==> config.mk <==
export PLATFORM = ihp-sg13g2
export DESIGN_NAME = rx_align_ctrl
export DESIGN_NICKNAME = d
export VERILOG_FILES = /design/src/rtl/rx_align_pkg.sv /design/src/rtl/rx_sat_counter.sv /design/src/rtl/rx_align_ctrl.sv
export SDC_FILE = /design/constraint.sdc
export NUM_CORES = 1
export LEC_CHECK = 0
export ABC_AREA = 1
export BUFFER_PORTS_ARGS = -buffer_cell sg13g2_buf_2
export CAP_MARGIN = 20
export CORE_MARGIN = 25
export CORE_UTILIZATION = 45
export DETAILED_ROUTE_END_ITERATION = 7
export PLACE_DENSITY = 0.68
export SYNTH_ARGS = -nofsm -noshare
export SYNTH_HDL_FRONTEND = slang
export SYNTH_SLANG_ARGS = --single-unit
==> constraint.sdc <==
create_clock -name clk -period 1.55 [get_ports clk]
set_input_delay 0.2325 -clock clk [delete_from_list [all_inputs] [get_ports clk]]
set_output_delay 0.2325 -clock clk [all_outputs]
set_load 0.1 [all_outputs]
==> src/rtl/rx_align_pkg.sv <==
// Shared types and constants for the RX word-alignment controller.
package rx_align_pkg;

    localparam int SYM_BITS = 10;

    // K28.5 comma in both running disparities, first-received bit at [9]
    localparam logic [SYM_BITS-1:0] K28_5_RDN = 10'b0011111010;
    localparam logic [SYM_BITS-1:0] K28_5_RDP = 10'b1100000101;

    typedef enum logic [1:0] {
        HUNT   = 2'd0,
        VERIFY = 2'd1,
        LOCKED = 2'd2
    } align_state_t;

endpackage

==> src/rtl/rx_sat_counter.sv <==
// Saturating up-counter with synchronous clear; clear has priority over increment.
module rx_sat_counter #(
    parameter int W = 8
) (
    input  logic         clk,
    input  logic         rst_n,
    input  logic         inc,
    input  logic         clr,
    output logic [W-1:0] cnt
);

    logic [W-1:0] cnt_reg;

    always_ff @(posedge clk or negedge rst_n) begin
        if (!rst_n) begin
            cnt_reg <= '0;
        end else if (clr) begin
            cnt_reg <= '0;
        end else if (inc && (cnt_reg != {W{1'b1}})) begin
            cnt_reg <= cnt_reg + 1'b1;
        end
    end

    assign cnt = cnt_reg;

endmodule

==> src/rtl/rx_align_ctrl.sv <==
// Comma hunt / lock controller for the serial RX path, with RX FIFO write gating.
// Optional lock-loss statistics counter enabled by defining RX_ALIGN_STATS_EN.
module rx_align_ctrl
    import rx_align_pkg::*;
#(
    parameter int LOCK_COUNT = 3,
    parameter int ERR_LIMIT  = 4,
    parameter int OVF_W      = 8
) (
    input  logic                clk,
    input  logic                rst_n,
    input  logic                serin,
    output logic [SYM_BITS-1:0] sym_out,
    output logic                sym_valid,
    input  logic                dec_valid,
    input  logic                dec_err,
    input  logic                dec_kout,
    input  logic                fifo_full,
    output logic                fifo_wen,
    output logic                locked,
    output logic [OVF_W-1:0]    ovf_cnt,
    output logic [7:0]          loss_cnt
);

    localparam int CC_W = $clog2(LOCK_COUNT + 1);
    localparam int EC_W = $clog2(ERR_LIMIT + 1);
    localparam logic [3:0] LAST_PHASE = 4'(SYM_BITS - 1);

    logic [SYM_BITS-1:0] sr_reg;
    logic [SYM_BITS-1:0] sym_reg;
    logic [3:0]          phase_reg, phase_next;
    logic [CC_W-1:0]     comma_cnt_reg, comma_cnt_next;
    align_state_t        state_reg, state_next;
    logic                sym_valid_reg;
    logic                locked_reg;
    logic [EC_W-1:0]     err_cnt;
    logic                comma;
    logic                at_boundary;
    logic                emit;
    logic                err_in;
    logic                err_hit;

    assign comma       = (sr_reg == K28_5_RDN) || (sr_reg == K28_5_RDP);
    assign at_boundary = (phase_reg == LAST_PHASE);
    assign err_in      = dec_valid && dec_err;
    // The error that would make err_cnt reach ERR_LIMIT drops lock directly
    assign err_hit     = (state_reg == LOCKED) && err_in && (err_cnt == EC_W'(ERR_LIMIT - 1));

    always_comb begin
        state_next     = state_reg;
        phase_next     = at_boundary ? 4'd0 : phase_reg + 4'd1;
        comma_cnt_next = comma_cnt_reg;
        emit           = 1'b0;
        case (state_reg)
            HUNT: begin
                if (comma) begin
                    phase_next     = 4'd0;
                    comma_cnt_next = CC_W'(1);
                    emit           = 1'b1;
                    state_next     = (LOCK_COUNT == 1) ? LOCKED : VERIFY;
                end
            end
            VERIFY: begin
                // An error in the same cycle as a boundary wins over the symbol
                if (err_in) begin
                    state_next     = HUNT;
                    comma_cnt_next = '0;
                end else if (comma) begin
                    phase_next = 4'd0;
                    emit       = 1'b1;
                    if (at_boundary) begin
                        comma_cnt_next = comma_cnt_reg + 1'b1;
                        if (comma_cnt_reg == CC_W'(LOCK_COUNT - 1)) begin
                            state_next = LOCKED;
                        end
                    end else begin
                        comma_cnt_next = CC_W'(1);
                    end
                end else if (at_boundary) begin
                    emit = 1'b1;
                end
            end
            LOCKED: begin
                emit = at_boundary && !err_hit;
                if (err_hit) begin
                    state_next     = HUNT;
                    comma_cnt_next = '0;
                end
            end
            default: begin
                state_next     = HUNT;
                comma_cnt_next = '0;
            end
        endcase
    end

    always_ff @(posedge clk or negedge rst_n) begin
        if (!rst_n) begin
            sr_reg        <= '0;
            sym_reg       <= '0;
            phase_reg     <= '0;
            comma_cnt_reg <= '0;
            state_reg     <= HUNT;
            sym_valid_reg <= 1'b0;
            locked_reg    <= 1'b0;
        end else begin
            sr_reg        <= {sr_reg[SYM_BITS-2:0], serin};
            phase_reg     <= phase_next;
            comma_cnt_reg <= comma_cnt_next;
            state_reg     <= state_next;
            sym_valid_reg <= emit;
            locked_reg    <= (state_next == LOCKED);
            if (emit) begin
                sym_reg <= sr_reg;
            end
        end
    end

    rx_sat_counter #(.W(EC_W)) u_err_cnt (
        .clk   (clk),
        .rst_n (rst_n),
        .inc   ((state_reg == LOCKED) && err_in),
        .clr   ((state_reg != LOCKED) || (dec_valid && !dec_err) || err_hit),
        .cnt   (err_cnt)
    );

    rx_sat_counter #(.W(OVF_W)) u_ovf_cnt (
        .clk   (clk),
        .rst_n (rst_n),
        .inc   (locked_reg && dec_valid && !dec_kout && fifo_full),
        .clr   (1'b0),
        .cnt   (ovf_cnt)
    );

`ifdef RX_ALIGN_STATS_EN
    rx_sat_counter #(.W(8)) u_loss_cnt (
        .clk   (clk),
        .rst_n (rst_n),
        .inc   (err_hit),
        .clr   (1'b0),
        .cnt   (loss_cnt)
    );
`else
    assign loss_cnt = '0;
`endif

    assign fifo_wen  = locked_reg && dec_valid && !dec_kout && !fifo_full;
    assign sym_out   = sym_reg;
    assign sym_valid = sym_valid_reg;
    assign locked    = locked_reg;

endmodule

== Word level (Yosys, flattened, before mapping) ==
Cells that the tools add are included.

* Flip-flop bits (word level): 41
* Output and inout port bits: 29

* Reduce and logical (&&, ||, !) cells: 21
* Mux-type cells: 24
* $add $sub $neg: 4
* Equal/unequal tests: 14

{| class="wikitable"
|+ Operators with widths
! kind !! count
|-
| two-way mux 2 bit || 11
|-
| two-way mux 4 bit || 3
|-
| case mux 2 bit (3 select lines) || 2
|-
| logical AND 1 bit || 11
|-
| == test 10 bit (second input constant) || 1
|-
| == test 10 x 8 -> 1 bit (second input constant) || 1
|-
| adder 8 x 1 -> 8 bit (second input constant) || 1
|-
| inequality test 8 bit (second input constant) || 1
|-
| case mux 4 bit (2 select lines) || 1
|-
| == test 2 bit (second input constant) || 3
|-
| two-way mux 3 bit || 2
|-
| inequality test 2 bit (second input constant) || 3
|-
| inequality test 3 bit (second input constant) || 2
|-
| adder 4 x 1 -> 4 bit (second input constant) || 1
|-
| == test 4 bit (second input constant) || 1
|-
| zero test 1 bit || 4
|-
| two-way mux 1 bit || 4
|-
| adder 3 x 1 -> 3 bit (second input constant) || 1
|-
| == test 3 x 2 -> 1 bit (second input constant) || 1
|-
| logical OR 1 bit || 3
|-
| case mux 1 bit (3 select lines) || 1
|-
| AND reduction 3 bit || 1
|-
| adder 2 x 1 -> 2 bit (second input constant) || 1
|-
| == test 2 x 1 -> 1 bit (second input constant) || 1
|-
| 2 further kinds || 2
|}

== Logic depth before layout (Yosys ltp) ==
* Depth after elaboration: 7
* Depth in mapped cells: 10

== Modules after synthesis ==
From an unflattened synthesis, not the netlist that was laid out.

* Cell total of the unflattened synthesis: 220
* Area, all modules: 3558.0 um2

{| class="wikitable"
|+ Modules (own cells, without submodules)
! module !! area each (um2) !! cells an instance !! times used !! sequential area each (um2)
|-
| rx_align_ctrl || 2478.4 || 145 || 1 || 1420.7
|-
| rx_sat_counter (u_ovf_cnt) || 812.9 || 59 || 1 || 391.9
|-
| rx_sat_counter (u_err_cnt) || 266.7 || 16 || 1 || 147.0
|}

== Least setup slack after synthesis ==
Ideal clock, no wire load.

* Path type: reg-to-output
* Start point: register locked_reg, in the netlist locked
* End point: output fifo_wen
* Path buffers: 0
* Cell stages (with the launch flop): 3
* Data required time: 1.317 ns
* Arrival: 1.902 ns
* Slack: -0.585 ns
* Cell sequence: dfrbpq_1 > inv_1 > nor4_1

* Longest elaborated chain between the ends: 3

{| class="wikitable"
|+ RTL lines
! item !! RTL line !! text
|-
| from (decl) || rx_align_ctrl.sv:35 || <nowiki>logic locked_reg;</nowiki>
|-
| from (signal assigned) || rx_align_ctrl.sv:112 || <nowiki>locked_reg <= (state_next == LOCKED);</nowiki>
|-
| logical AND 1 bit (3 in a row) || rx_align_ctrl.sv:147 || <nowiki>assign fifo_wen = locked_reg && dec_valid && !dec_kout && !fifo_full;</nowiki>
|-
| to (decl) || rx_align_ctrl.sv:19 || <nowiki>output logic fifo_wen,</nowiki>
|}

Every way passes these cells.

== Worst setup path after layout ==
* Start point: register phase_reg[0]
* End point: register sym_reg[6], in the netlist sym_out[6]

* Longest elaborated chain between the ends: 5
* Elaborated cells on any way between the ends: 6
* Those cells by class: eq/ne: 1; mux: 4; reduce/logical: 1

{| class="wikitable"
|+ RTL lines
! item !! RTL line !! text
|-
| from (decl) || rx_align_ctrl.sv:31 || <nowiki>logic [3:0] phase_reg, phase_next;</nowiki>
|-
| from (signal assigned) || rx_align_ctrl.sv:108 || <nowiki>phase_reg <= phase_next;</nowiki>
|-
| == test 4 bit * || rx_align_ctrl.sv:44 || <nowiki>assign at_boundary = (phase_reg == LAST_PHASE);</nowiki>
|-
| two-way mux 1 bit || rx_align_ctrl.sv:79 || <nowiki>end else if (at_boundary) begin</nowiki>
|-
| two-way mux 1 bit || rx_align_ctrl.sv:68 || <nowiki>end else if (comma) begin</nowiki>
|-
| two-way mux 1 bit || rx_align_ctrl.sv:65 || <nowiki>if (err_in) begin</nowiki>
|-
| case mux 1 bit (3 select lines) * || rx_align_ctrl.sv:54 || <nowiki>case (state_reg)</nowiki>
|-
| to (signal assigned) || rx_align_ctrl.sv:114 || <nowiki>sym_reg <= sr_reg;</nowiki>
|-
| to (decl) || rx_align_ctrl.sv:30 || <nowiki>logic [SYM_BITS-1:0] sym_reg;</nowiki>
|}

Mark *: on every way between the ends. The rest lies on a longest branch, timed or not.
A chain may end at the register's enable or synchronous reset.

==> impl_metrics.toml <==
[status]
status = "finished clean"

[critical_path]
path_cells = "nand4_1 -> inv_1 -> nand2_1 -> nand2_2 -> buf_1 -> nand2_1 -> nand2_1"
path_common_cell = "nand2_1"
criticalPathCategory = "register to register"
arrival_ns = 1.32
worstSetupEndpointType = "register"
critPathMaxStageDelay_ns = 0.25
cp_max_fo = 8
slowest_stage = "nand4_1"
critPathBufInv = 2
cp_top_family = "simple AND/OR/NAND/NOR gates"
cp.required_ns = 1.65
cp-start-kind = "register"

[place]
dp_hpwl_um = 4170
gp_congestion = 0.481
portBuffers = 27
placed_cell_area_um2 = 3620

[synth]
yosysTopAreaCellShare_pct = 58.4
synth_seq_cells = 40
synth.avg_cell_area_um2 = 16.3
yosys-top-cells-area = "dfrbpq_1, nand2_1, nand3_1"
syn_inst = 206
yosysUniqueCellTypes = 27
synth_commonest_cells = "nand2_1, dfrbpq_1, nand3_1, nor2_1, inv_1"
ys_seq_area_share_pct = 58.4
synth_most_common_cell = "nand2_1"
synth_ff_type = "dfrbpq_1"
syn_area_um2 = 3350
synth_warnings = 1
synth_area_leader_cell = "dfrbpq_1"

[clock_network]
cts_tree = "built"
cts_buffer_depth = 2
cts_num_sinks = 40
cts_setup_buffers = 0
htreeDepth = 3
clock_latency_ns = 0.22
post_cts_resized = 0
clk_pin_slew_ns = 0.04
cts_root_buf = "buf_4"
holdBufCountCts = 0
cts_made_buffers = 9

[floorplan]
nWellTaps = 0
fp.dieH_um = 136
top_level_ports = 36
rows = 22
initial_core_util_pct = 47.2
die_w_um = 136
die_area_um2 = 18600
core-area_um2 = 7110

[layout]
fin_area_um2 = 3800
drive_gt1_share_pct = 19.3
final_nets = 256
diodes = 0
syn_to_final_growth_pct = 13.4

[power]
powerDensity_nw_per_um2 = 590
p_leak_nw = 220
peakVddDrop_v = 0.00301

[timing]
rsz0062_at_grt = "no"
setup_violations = 0
slew_viol_final = 0
max_slew_margin_pct = 90.8
tightest_slew_ns = 0.232
clock_skew_ns = 0.00312
drv_fanout = 0
setup_tns_ns = 0
finalCritPeriodShare_pct = 78.4
final-hold-violation-count = 0
max_freq_mhz = 823
min_period_ns = 1.22

[route]
wl_um = 5500
initialDrtViolationCount = 52
postRouteAntennaNets = 0
dr.pass1.iters = 4
drc_errors = 0
routed_via_density = 5.26
wl_per_cell_um = 21.7
vias = 1337

[global_route]
grt_pass1_vias = 1445
antenna_found_initial = 0
gr-usage-all-layers_pct = 4.30
grt_max_degree = 9
overflow = 0
grt_pass1_wl_um = 8630

[job]
maxCapViolCount = 0

[worst_hold_path]
hp-class = "primary input to register"
==> power by group <==
| part | internal [mW] | switching, mW |
|---|---|---|
| logic | 0.0537 | 0.176 |
| registers | 1.48 | 0.0339 |
| clock network | 0.263 | 0.235 |
| total | 1.80 | 0.445 |
==> worst register-to-register path, stage by stage, from the launching register on <==
cell and delay, ns:
dfrbpq_1 0.24, nand4_1 0.25, inv_1 0.09, nand2_1 0.16
nand2_2 0.09, buf_1 0.16, nand2_1 0.07, nand2_1 0.04
==> cell usage in the layout (no fill, tap or decap), types with 4 or more instances in the layout <==
cell type,instances
buf_4,9
a21oi_1,7
buf_2,27
buf_1,16
nand3_1,25
nor2_1,15
nand2_2,7
xnor2_1,4
nor3_1,5
inv_1,14
dfrbpq_1,39
nand2_1,58
tielo,8
==> final cells by class <==
cell class | count | area (um2)
fill | 422 | 3300
sequential | 40 | 1960
multi-input combinational | 139 | 1210
timing repair buffer | 36 | 310
clock buffer | 16 | 181
inverter | 15 | 83.5
tie | 8 | 58.1
==> through the flow <==
step / util (%) / worst slack (ns) / cells / hold slack (ns) / power [mW]
final: 53.5 / 0.334 / 254 / 0.0919 / 2.24
after global routing: 53.5 / 0.212 / 254 / 0.0660 / 2.32
after CTS: 53.5 / 0.307 / 254 / 0.0796 / 2.26
after detailed placement: 51.0 / 0.273 / 238 / 0.220 / 1.76
after global placement: 51.0 / 0.330 / 238 / 0.218 / 1.76
after floorplan: - / 0.152 / 213 / 0.212 / 1.70
==> metal layers <==
metal   GRT usage (%)  share of wire, %  wire length [um]
Metal2           9.93                54              2990
Metal5              0                 0                 0
Metal3           7.51                45              2490
Metal4              0              0.47                26
==> worst paths after layout <==
path / slack [ns] / end / cells past startpoint / from
max: 0.33 / sym_out[6] / 7 / phase_reg[0]
min: 0.09 / sr_reg[0] / 1 / serin
max reg2reg: 0.33 / sym_out[6] / 7 / phase_reg[0]
min reg2reg: 0.23 / sr_reg[6] / 0 / sr_reg[5]
max in group asynchronous: 0.90 / u_ovf_cnt.cnt[6] / 3 / rst_n
min in group asynchronous: 0.25 / phase_reg[3] / 1 / rst_n
==> cells by family (layout without fill, tap and decap cells) <==
kind of cell | count (synthesis) | after routing | share of synthesized area [%]
other cells | 1 | 8 | 0.216
buf+inv | 26 | 67 | 5.63
compound gates | 11 | 11 | 3.14
xor+xnor | 6 | 6 | 2.60
simple gates | 122 | 122 | 30.0
flops | 40 | 40 | 58.4
(Power assumes the default switching activity.)
